`src/rtl/seq_multiplier_pkg.sv`:
```
// Shared ALU package: FSM state encoding for the sequential arithmetic units.
// The multiplier uses it now, and a later sequential divider can reuse it.
package seq_multiplier_pkg;

  // Control states of a multi-cycle ALU operation.
  typedef enum logic [1:0] {
    IDLE = 2'd0,
    CALC = 2'd1,
    DONE = 2'd2
  } fsm_state_e;

endpackage

```
`src/rtl/seq_multiplier.sv`:
```
// Sequential signed multiplier using radix-2 Booth recoding.
// It retires one multiplier bit per cycle and delivers the full 2n-bit product
// as out (low half) and prod_hi (high half), plus an n-bit overflow flag.
//
// Handshake: start is sampled only while IDLE. An operation takes exactly
// n CALC cycles. done then pulses for one cycle in DONE, with the results
// already registered. start seen in CALC or DONE is dropped, not queued.
module seq_multiplier
  import seq_multiplier_pkg::*;
#(
  parameter int n = 8
) (
  input  logic         clk,
  input  logic         rst,
  input  logic         start,
  input  logic [n-1:0] A,
  input  logic [n-1:0] B,
  output logic [n-1:0] out,
  output logic [n-1:0] prod_hi,
  output logic         overflow,
  output logic         car,
  output logic         busy,
  output logic         done,
  output fsm_state_e   state_o
);

  localparam int CW = $clog2(n + 1);

  fsm_state_e      state_q;
  logic [CW-1:0]   cnt_q;
  // Multiplicand and accumulator carry one guard bit, so that -2^(n-1)
  // can be negated without wrapping.
  logic [n:0]      m_q;
  logic [n:0]      acc_q;
  logic [n-1:0]    q_q;
  logic            qm1_q;
  logic [n-1:0]    out_q;
  logic [n-1:0]    hi_q;
  logic            ovf_q;
  logic            busy_q;
  logic            done_q;

  logic [n:0]      sum_d;
  logic [n:0]      acc_d;
  logic [n-1:0]    q_d;
  logic            qm1_d;
  logic            ovf_d;

  // One Booth step: add or subtract the multiplicand by {Q[0], q-1}, then
  // shift {acc, Q, q-1} arithmetically right by one.
  always_comb begin
    sum_d = acc_q;
    case ({q_q[0], qm1_q})
      2'b01:   sum_d = acc_q + m_q;
      2'b10:   sum_d = acc_q - m_q;
      default: sum_d = acc_q;
    endcase
    acc_d = {sum_d[n], sum_d[n:1]};
    q_d   = {sum_d[0], q_q[n-1:1]};
    qm1_d = q_q[0];
    // The product fits in n signed bits only when the high half is pure
    // sign extension of the low half.
    ovf_d = (acc_d[n-1:0] != {n{q_d[n-1]}});
  end

  // Control FSM plus datapath and registered outputs.
  always_ff @(posedge clk or posedge rst) begin
    if (rst) begin
      state_q <= IDLE;
      cnt_q   <= '0;
      m_q     <= '0;
      acc_q   <= '0;
      q_q     <= '0;
      qm1_q   <= 1'b0;
      out_q   <= '0;
      hi_q    <= '0;
      ovf_q   <= 1'b0;
      busy_q  <= 1'b0;
      done_q  <= 1'b0;
    end else begin
      case (state_q)
        IDLE: begin
          done_q <= 1'b0;
          if (start) begin
            m_q     <= {A[n-1], A};
            acc_q   <= '0;
            q_q     <= B;
            qm1_q   <= 1'b0;
            cnt_q   <= CW'(n);
            busy_q  <= 1'b1;
            state_q <= CALC;
          end
        end
        CALC: begin
          acc_q <= acc_d;
          q_q   <= q_d;
          qm1_q <= qm1_d;
          cnt_q <= cnt_q - CW'(1);
          // The last step's result goes straight into the output registers.
          if (cnt_q == CW'(1)) begin
            out_q   <= q_d;
            hi_q    <= acc_d[n-1:0];
            ovf_q   <= ovf_d;
            busy_q  <= 1'b0;
            done_q  <= 1'b1;
            state_q <= DONE;
          end
        end
        DONE: begin
          done_q  <= 1'b0;
          state_q <= IDLE;
        end
        default: begin
          busy_q  <= 1'b0;
          done_q  <= 1'b0;
          state_q <= IDLE;
        end
      endcase
    end
  end

  assign out      = out_q;
  assign prod_hi  = hi_q;
  assign overflow = ovf_q;
  assign car      = 1'b0;
  assign busy     = busy_q;
  assign done     = done_q;
  assign state_o  = state_q;

endmodule

```
`config.mk`:
```
export PLATFORM = ihp-sg13g2
export DESIGN_NAME = seq_multiplier
export DESIGN_NICKNAME = d
export VERILOG_FILES = /design/src/rtl/seq_multiplier_pkg.sv /design/src/rtl/seq_multiplier.sv
export SDC_FILE = /design/constraint.sdc
export NUM_CORES = 1
export LEC_CHECK = 0
export ABC_CLOCK_PERIOD_IN_PS = 2900
export BUFFER_PORTS_ARGS = -buffer_cell sg13g2_buf_4
export CAP_MARGIN = 20
export CORE_MARGIN = 20
export CORE_UTILIZATION = 45
export CTS_BUF_LIST = sg13g2_buf_4
export CTS_CLUSTER_DIAMETER = 60
export CTS_CLUSTER_SIZE = 4
export DETAILED_ROUTE_END_ITERATION = 12
export PLACE_DENSITY_LB_ADDON = 0.15
export SYNTH_ARGS = -nofsm -noshare
export SYNTH_HDL_FRONTEND = slang
export SYNTH_SLANG_ARGS = --single-unit
```
`constraint.sdc`:
```
create_clock -name clk -period 2.9 [get_ports clk]
set_input_delay 0.725 -clock clk [delete_from_list [all_inputs] [get_ports clk]]
set_output_delay 0.725 -clock clk [all_outputs]
set_load 0.02 [all_outputs]
```
==> results.yml, run 1 <==
finish:
  diodes: 0
  drive_gt1_share_pct: 12.91
  seqCellArea_mm2: 0.002449
  multi_input_area_mm2: 0.002800
  final_util_pct: 53.57
  area_delta_synth_final_pct: 13.09
  layout_common_cells: "52 x o21ai_1, 50 x dfrbpq_1, 48 x buf_4"
  fillers: 685
  mostFrequentLayoutCell: "o21ai_1"
  finalNetCount: 441
synth:
  ys_seq_area_share_pct: 44.06
  yosysUniqueCellTypes: 35
  syn-cell-area_mm2: 0.005559
  synth.net_count: 384
  syn_area_per_cell_um2: 15.23
  synth-seq-cells: 50
  netlist_instances: 365
  ys_warn_count: 1
sta:
  timing.fmax_ghz: 0.4489
  drv_fanout: 0
  setup_viol: 0
  finalSetupTns_ps: 0
  finalHoldWorstSlack_ps: 291.6
  fin_crit_ps: 2228
  post-route-period-util_pct: 76.81
  skew_ps: 5.856
  tightest_slew_ps: 499.2
  hold_violations: 0
  report.final.slew_viol_count: 0
  rsz0062_at_grt: "false"
  maxSlewHeadroom_pct: 80.09
setup_path:
  crit_path_max_fanout: 8
  start_kind: "flop"
  required_ps: 3020
  critPathArrivalTime_ps: 2350
  critPathKind: "reg -> reg"
  end_kind: "flop"
global_route:
  top_usage_layer: "Metal2"
  antenna_found_initial: 0
  use_metal2_pct: 16.13
  use_metal4_pct: 0.04099
  grt_pass1_vias: 2718
  grt_use_metal3_pct: 10.07
  grt.total_usage_pct: 6.389
  grt_max_degree: 9
  grt_pass1_wl_mm: 16.42
  gr-total-overflow: 0
die:
  taps: 0
  rows: 28
  start_util_pct: 47.37
  die_h_um: 151.2
  coreArea_mm2: 0.01174
  die-area_mm2: 0.02285
  ioPinCount: 41
  fp.dieW_um: 151.2
routing:
  drt-pass1-iter-count: 4
  routed_wl_mm: 10.08
  vias: 2703
  post_drt_wl_per_cell_um: 23.65
  drc: 0
  drt_iter0_markers: 185
  routed_via_density: 6.345
  postRouteAntennaNets: 0
clock_tree:
  cts_sinks: 50
  numCtsBuffers: 9
  cts_resized: 0
  cts_setup_buffers: 0
  cts_max_level: 3
  cts_tree: "built"
  clock_latency_ps: 240
  ctsHoldBuffers: 0
  clockBufferDepth: 2
  cts_root_buf: "buf_4"
  path_clk_slew_ps: 50
run_status:
  status: "complete, no violations"
run:
  max_cap_violations: 0
worst_hold_path:
  hp-class: "reg -> reg"
place:
  dp_hpwl_mm: 8.045
  portBuffers: 39
  gp_congestion: 0.4840
worst max-delay path, cell delays in order (launching register included):
cell,delay (ps)
dfrbpq_1,240
nor2b_2,200
buf_1,200
or3_1,150
and2_1,150
nor2_1,60
or4_1,310
o21ai_1,70
and4_1,200
xnor2_1,140
and4_1,190
and4_1,170
nor3_2,40
sequential cells by signal (all words and copies together), names as in the netlist:
register / count
acc_q: 8
busy: 1
cnt_q: 4
done: 1
m_q: 8
out: 8
overflow: 1
prod_hi: 8
q_q: 8
qm1_q: 1
state_o: 2
cells in the mapped netlist:
master | count | area, um2
o21ai_1 | 52 | 471.7
dfrbpq_1 | 50 | 2449
nand2_1 | 39 | 283.0
nor2_1 | 25 | 181.4
a21oi_1 | 17 | 154.2
a22oi_1 | 15 | 162.7
buf_1 | 15 | 108.9
mux2_1 | 15 | 272.2
nor3_1 | 14 | 127.0
inv_1 | 12 | 65.32
nor2b_1 | 11 | 99.79
nand2b_1 | 10 | 90.72
and2_1 | 9 | 81.65
nand3_1 | 9 | 81.65
nand4_1 | 9 | 97.98
xnor2_1 | 9 | 130.6
nor4_1 | 6 | 65.32
and3_1 | 5 | 63.50
and4_1 | 5 | 72.58
or2_1 | 5 | 45.36
xor2_1 | 5 | 72.58
buf_2 | 4 | 36.29
buf_4 | 4 | 58.06
a221oi_1 | 3 | 43.55
or4_1 | 3 | 43.55
a21o_1 | 2 | 25.40
nor3_2 | 2 | 32.66
or3_1 | 2 | 25.40
or3_2 | 2 | 29.03
buf_8 | 1 | 23.59
inv_4 | 1 | 10.89
mux2_2 | 1 | 19.96
nand3b_1 | 1 | 12.70
nor2b_2 | 1 | 12.70
tielo | 1 | 7.258
metal layers:
| metal | up-vias | wire [um] |
|---|---|---|
| Metal5 | - | 0 |
| Metal4 | 0 | 141 |
| Metal1 | 1446 | - |
| Metal3 | 37 | 4496 |
| Metal2 | 1220 | 5438 |
cell families after synthesis:
| family | after synthesis | synth area share [%] |
|---|---|---|
| AND/OR/NAND/NOR | 158 | 26.01 |
| flip-flops | 50 | 44.06 |
| multiplexers | 16 | 5.255 |
| other | 1 | 0.1306 |
| AO/OA/AOI/OAI | 89 | 15.43 |
| buffers and inverters | 37 | 5.451 |
| XOR/XNOR | 14 | 3.656 |
stage by stage:
step	setup WS (ps)	cells	cell area [um2]
floorplan	1070	365	5559
global placement	745.6	411	6124
detailed placement	684.0	411	6124
CTS	671.2	426	6287
global route	528.3	426	6287
finish	672.5	426	6287
path summary, 6_finish.rpt:
path | start | to | slack [ps] | cells past startpoint
setup / recovery | q_q[0] | overflow | 670 | 12
hold / removal | prod_hi[7] | prod_hi[7] | 290 | 2
setup reg to reg | q_q[0] | overflow | 670 | 12
hold reg to reg | prod_hi[7] | prod_hi[7] | 290 | 2
max in group asynchronous | rst | q_q[1] | 1550 | 4
min in group asynchronous | rst | state_o[0] | 810 | 2
area by class of cell:
cell class / instances / area share (%)
clock buffers: 9 / 2.078
tie cells: 1 / 0.1154
multi-input cells: 277 / 44.53
inverters: 13 / 1.212
clock inverters: 6 / 0.5195
repair buffers: 70 / 12.58
flip-flops and latches: 50 / 38.96
Power of run 1 is left out: the tool's default activity adds up to more than one toggle a clock period on the data nets, which glitch-free logic cannot reach.
==> run 2, diff against run 1 <==
--- a/config.mk
+++ b/config.mk
@@ -5,7 +5,8 @@
 export SDC_FILE = /design/constraint.sdc
 export NUM_CORES = 1
 export LEC_CHECK = 0
-export ABC_CLOCK_PERIOD_IN_PS = 2900
+export ABC_AREA = 1
+export ABC_CLOCK_PERIOD_IN_PS = 2300
 export BUFFER_PORTS_ARGS = -buffer_cell sg13g2_buf_4
 export CAP_MARGIN = 20
 export CORE_MARGIN = 20
==> constraint.sdc (replaced) <==
create_clock -name clk -period 2.3 [get_ports clk]
set_input_delay 0.575 -clock clk [delete_from_list [all_inputs] [get_ports clk]]
set_output_delay 0.575 -clock clk [all_outputs]
set_load 0.02 [all_outputs]
==> results.yml, run 2 <==
synth:
  synth_xor_area_share_pct: 5.862
  muxShareOfSynthArea_pct: 0.7713
  synth-compound-area-share_pct: 12.42
  synthFlopType: "dfrbpq_1"
  synth-simple-area-share_pct: 22.56
  synth_comb_area_leader: "simple AND/OR/NAND/NOR gates"
  synth.net_count: 322
  netlist_instances: 303
  synth_top_area_share_pct: 52.06
  ys_warn_count: 1
  yosysUniqueCellTypes: 26
  synth-seq-cells: 50
  ys_seq_area_share_pct: 52.06
  synth_commonest_cells: "60 x nand2_1, 50 x dfrbpq_1, 38 x o21ai_1"
  synth_top_cell_by_area: "dfrbpq_1"
  yosys-top-cells-area: "dfrbpq_1 52%, nand2_1 9.3%, o21ai_1 7.3%"
  syn-cell-area_mm2: 0.004705
  syn_area_per_cell_um2: 15.53
  yosysMostFrequentCell: "nand2_1"
setup_path:
  slowest_stage: "dfrbpq_1"
  r2r-end: "prod_hi[7]"
  critPathKind: "reg -> reg"
  worstRegToRegCells: 21
  crit_path_max_fanout: 6
  critical_path.most_common_cell: "nand2_2"
  rrSetupSlack_ps: 460
  start_kind: "flop"
  cpPeakStageDelay_ps: 220
  critPathArrivalTime_ps: 1960
  worstSetupStartpoint: "qm1_q"
  required_ps: 2410
  r2r_start: "qm1_q"
  end_kind: "flop"
  path_cells: "inv_2 > nand2_2 > buf_1 > nand2_1 > xnor2_1 > xnor2_1 > nand2_1 > nand2_2 > nand2_2 > nand2_2 > nand2_2 > nand2_2 > nand2_2 > nand2_2 > nand2_2 > nand2_1 > nand2_1 > nand4_1 > nand2_2 > nand2_2 > o21ai_1"
die:
  coreArea_mm2: 0.01000
  die-area_mm2: 0.02024
  start_util_pct: 47.04
  fp.dieW_um: 142.3
  die_h_um: 142.3
  ioPinCount: 41
  rows: 26
  taps: 0
place:
  gp_congestion: 0.4784
  dp_hpwl_mm: 6.734
  portBuffers: 39
finish:
  finalNetCount: 384
  area_delta_synth_final_pct: 17.35
  mostFrequentLayoutCell: "nand2_1"
  layout_common_cells: "60 x nand2_1, 50 x dfrbpq_1, 48 x buf_4"
  drive_gt1_share_pct: 18.70
  diodes: 0
clock_tree:
  cts_tree: "built"
  clockBufferDepth: 2
  cts_max_level: 3
  ctsHoldBuffers: 0
  cts_sinks: 50
  clock_latency_ps: 240
  numCtsBuffers: 9
  cts_root_buf: "buf_4"
  path_clk_slew_ps: 50
  cts_setup_buffers: 0
  cts_resized: 0
sta:
  tightest_slew_ps: 349.2
  setup_viol: 0
  timing.fmax_ghz: 0.5423
  hold_violations: 0
  post-route-period-util_pct: 80.17
  fin_crit_ps: 1844
  maxSlewHeadroom_pct: 86.07
  skew_ps: 7.312
  drv_fanout: 0
  report.final.slew_viol_count: 0
  finalSetupTns_ps: 0
  rsz0062_at_grt: "false"
global_route:
  grt.total_usage_pct: 6.111
  grt_max_degree: 9
  gr-total-overflow: 0
  grt_pass1_vias: 2244
  antenna_found_initial: 0
  grt_pass1_wl_mm: 13.75
routing:
  drc: 0
  wl_metal2_mm: 4.539
  drt_iter0_markers: 106
  post_drt_wl_per_cell_um: 23.08
  routed_via_density: 5.894
  wl_metal3_mm: 3.811
  wl_metal4_um: 166
  routed.top_layer: "Metal4"
  vias: 2175
  drt-pass1-iter-count: 4
  postRouteAntennaNets: 0
  routed_wl_mm: 8.517
worst_hold_path:
  hold_path_end: "acc_q[0]"
  hp-class: "reg -> reg"
  hold_depth: 2
  min_from: "acc_q[0]"
run:
  max_cap_violations: 0
run_status:
  status: "complete, no violations"
## run 2: changes by cell type in the layout (fill, tap and decap cells not counted), moves of 10 or more
cell     before  now
nand2_2       0   15
a22oi_1      15    2
o21ai_1      52   38
nor2_1       25    8
inv_1        18   42
nor2b_1      11    1
mux2_1       15    2
nor3_1       14    4
nand2_1      39   60
## run 2: kinds of logic after synthesis
kind of cell,after synthesis
multiplexers,2
XOR/XNOR,19
other,1
AND/OR/NAND/NOR,124
flip-flops,50
buffers and inverters,49
AO/OA/AOI/OAI,58
## run 2: routing by layer
metal	vias to the layer above	global-route usage, %
Metal1	1164	-
Metal2	982	15.35
Metal3	29	9.766
Metal4	0	0
Metal5	-	0
## run 2: worst max-delay path by stage
stage | endpoint | slack, ps
finish | prod_hi[7] | 460
CTS | prod_hi[7] | 460
floorplan | acc_q[0] | 640
detailed placement | prod_hi[7] | 480
global placement | m_q[0] | 500
global route | overflow | 250
## run 2: cell type report
class | count | area, um2
clock inverter | 6 | 32.66
fill | 584 | 4480
sequential | 50 | 2449
tie | 1 | 7.258
multi-input combinational | 203 | 1958
timing repair buffer | 62 | 733.0
inverter | 38 | 210.5
clock buffer | 9 | 130.6
## run 2: through the flow
stage | hold WS (ps) | cell area, um2 | worst slack (ps) | utilization (%) | cells
3_5_place_dp | 285.7 | 5358 | 483.5 | 53.57 | 354
2_1_floorplan | 267.9 | 4705 | 642.6 | - | 303
5_1_grt | 314.1 | 5521 | 245.8 | 55.21 | 369
6_report | 295.1 | 5521 | 456.1 | 55.21 | 369
4_1_cts | 300.5 | 5521 | 459.0 | 55.21 | 369
3_3_place_gp | 281.6 | 5358 | 496.0 | 53.57 | 354
## run 2: worst max-delay path, delay by kind of cell, from the launching register on
family | cells | cell delay, ps
and+or+nand+nor | 16 | 1000
buffers and inverters | 2 | 180
AOI/OAI and AO/OA | 1 | 80
xor gates and xnor gates | 2 | 250
DFF | 1 | 220
Power of run 2 is left out for the same reason.
==> run 3, diff against run 2 <==
--- a/config.mk
+++ b/config.mk
@@ -6,7 +6,7 @@
 export NUM_CORES = 1
 export LEC_CHECK = 0
 export ABC_AREA = 1
-export ABC_CLOCK_PERIOD_IN_PS = 2300
+export ABC_CLOCK_PERIOD_IN_PS = 1500
 export BUFFER_PORTS_ARGS = -buffer_cell sg13g2_buf_4
 export CAP_MARGIN = 20
 export CORE_MARGIN = 20
==> constraint.sdc (replaced) <==
create_clock -name clk -period 1.5 [get_ports clk]
set_input_delay 0.375 -clock clk [delete_from_list [all_inputs] [get_ports clk]]
set_output_delay 0.375 -clock clk [all_outputs]
set_load 0.02 [all_outputs]
==> results.yml, run 3 (synthesized netlist as in run 2, its figures left out) <==
run_status:
  status: "complete, but fails checks"
  violations: "setup timing"
clock_tree:
  clockBufferDepth: 2
  cts_tree: "built"
  path_clk_slew_ps: 50
  cts_root_buf: "buf_4"
  cts_max_level: 3
  numCtsBuffers: 9
  ctsHoldBuffers: 0
  cts_sinks: 50
  clock_latency_ps: 240
sta:
  fin_crit_ps: 1773
  report.final.slew_viol_count: 0
  timing.fmax_ghz: 0.5641
  skew_ps: 7.622
  setup_viol: 9
  tightest_slew_ps: 232.0
  maxSlewHeadroom_pct: 90.75
  hold_violations: 0
  drv_fanout: 0
  post-route-period-util_pct: 118.2
  fin_ws_ps: -272.8
  rsz0062_at_grt: "true"
finish:
  mostFrequentLayoutCell: "buf_1"
  layout_common_cells: "61 x buf_1, 52 x nand2_1, 50 x buf_4"
  finalNetCount: 432
  drive_gt1_share_pct: 23.21
  diodes: 0
  area_delta_synth_final_pct: 27.19
setup_path:
  critical_path.most_common_cell: "nand2_2"
  r2r-end: "prod_hi[7]"
  critPathArrivalTime_ps: 1880
  end_kind: "flop"
  critical_path.top_delay_family: "simple AND/OR/NAND/NOR gates"
  cpPeakStageDelay_ps: 200
  worstRegToRegCells: 16
  required_ps: 1610
  slowest_stage: "dfrbpq_2"
  path_cells: "inv_4 > nand3_1 > nand2b_2 > nor2_2 > inv_2 > o21ai_1 > nand2_1 > nand2_2 > xnor2_1 > xnor2_1 > nand2_2 > nand3_1 > nand4_1 > nand2_2 > nand2_2 > o21ai_1"
  cp.depth: 16
  critPathKind: "reg -> reg"
  crit_buf_inv: 2
  r2r_start: "m_q[2]"
  cp-endpoint: "prod_hi[7]"
  start_kind: "flop"
  worstSetupStartpoint: "m_q[2]"
  rrSetupSlack_ps: -270
  crit_path_max_fanout: 3
die:
  ioPinCount: 41
  taps: 0
  die_h_um: 142.3
  rows: 26
  die-area_mm2: 0.02024
  start_util_pct: 47.04
  coreArea_mm2: 0.01000
  fp.dieW_um: 142.3
routing:
  wl_metal3_mm: 3.736
  post_drt_wl_per_cell_um: 20.71
  wl_metal2_mm: 4.673
  routed_via_density: 5.409
  wl_metal4_um: 247
  routed_wl_mm: 8.656
  drt_iter0_markers: 108
  drt-pass1-iter-count: 4
  postRouteAntennaNets: 0
  drc: 0
  vias: 2261
global_route:
  grt.total_usage_pct: 6.365
  antenna_found_initial: 0
  grt_pass1_wl_mm: 14.52
  grt_max_degree: 9
  grt_pass1_vias: 2446
  gr-total-overflow: 0
place:
  portBuffers: 39
  gp_congestion: 0.4737
  place_ws_ps: -266.4
  dp_hpwl_mm: 6.785
run:
  max_cap_violations: 0
worst_hold_path:
  hp-class: "in -> reg"
-- run 3: changes by cell type in the layout (fill, tap and decap cells not counted), moves of 2 or more --
| cell | previous run | this run |
|---|---|---|
| inv_1 | 42 | 40 |
| inv_2 | 2 | 4 |
| nand2_2 | 15 | 23 |
| buf_4 | 48 | 50 |
| dfrbpq_2 | 0 | 4 |
| buf_2 | 0 | 7 |
| nand2_1 | 60 | 52 |
| dfrbpq_1 | 50 | 46 |
| buf_1 | 23 | 61 |
-- run 3: how the worst min path moves through the flow --
stage | start | to | cells past startpoint
detailed placement | prod_hi[3] | prod_hi[3] | 2
floorplan | acc_q[0] | acc_q[0] | 2
global placement | out[6] | out[6] | 2
CTS | A[0] | m_q[0] | 3
global route | A[3] | m_q[3] | 3
finish | A[0] | m_q[0] | 3
-- run 3: routing by layer --
layer   vias to the layer above  GRT usage [%]  part of all wire (%)
Metal1                     1259              -                     -
Metal2                      968          16.40                    54
Metal3                       34          9.855                    43
Metal4                        0              0                   2.9
Metal5                        -              0                     0
-- run 3: cell type report --
class | count | area (um2)
fillers | 562 | 4017
clock inverters | 7 | 38.10
repair buffers | 110 | 1125
flip-flops and latches | 50 | 2457
inverters | 38 | 219.5
multi-input cells | 203 | 2007
clock buffers | 9 | 130.6
tie cells | 1 | 7.258
-- run 3: tightest hold or removal path: stages --
cell	delay [ps]
buf_4	60
nand2_1	30
o21ai_1	40
-- run 3: metrics by stage --
step | util (%) | cell area, um2 | hold slack (ps) | instances | setup TNS, ps
floorplan | - | 4719 | 267.9 | 303 | -290.8
global placement | 56.60 | 5661 | 280.7 | 392 | -938.1
detailed placement | 56.60 | 5661 | 285.0 | 392 | -1026
CTS | 58.96 | 5897 | 278.6 | 413 | -1022
global route | 59.83 | 5984 | 266.2 | 418 | -2912
finish | 59.83 | 5984 | 293.5 | 418 | -1064
-- run 3: timing repair --
item / 4_1_cts / 5_1_grt
gates resized for setup: 7 / 16
setup buffers: 5 / 6
pin swaps: 7 / 11
endpoints found under the setup margin: 7 / 17
Power of run 3 is left out for the same reason.
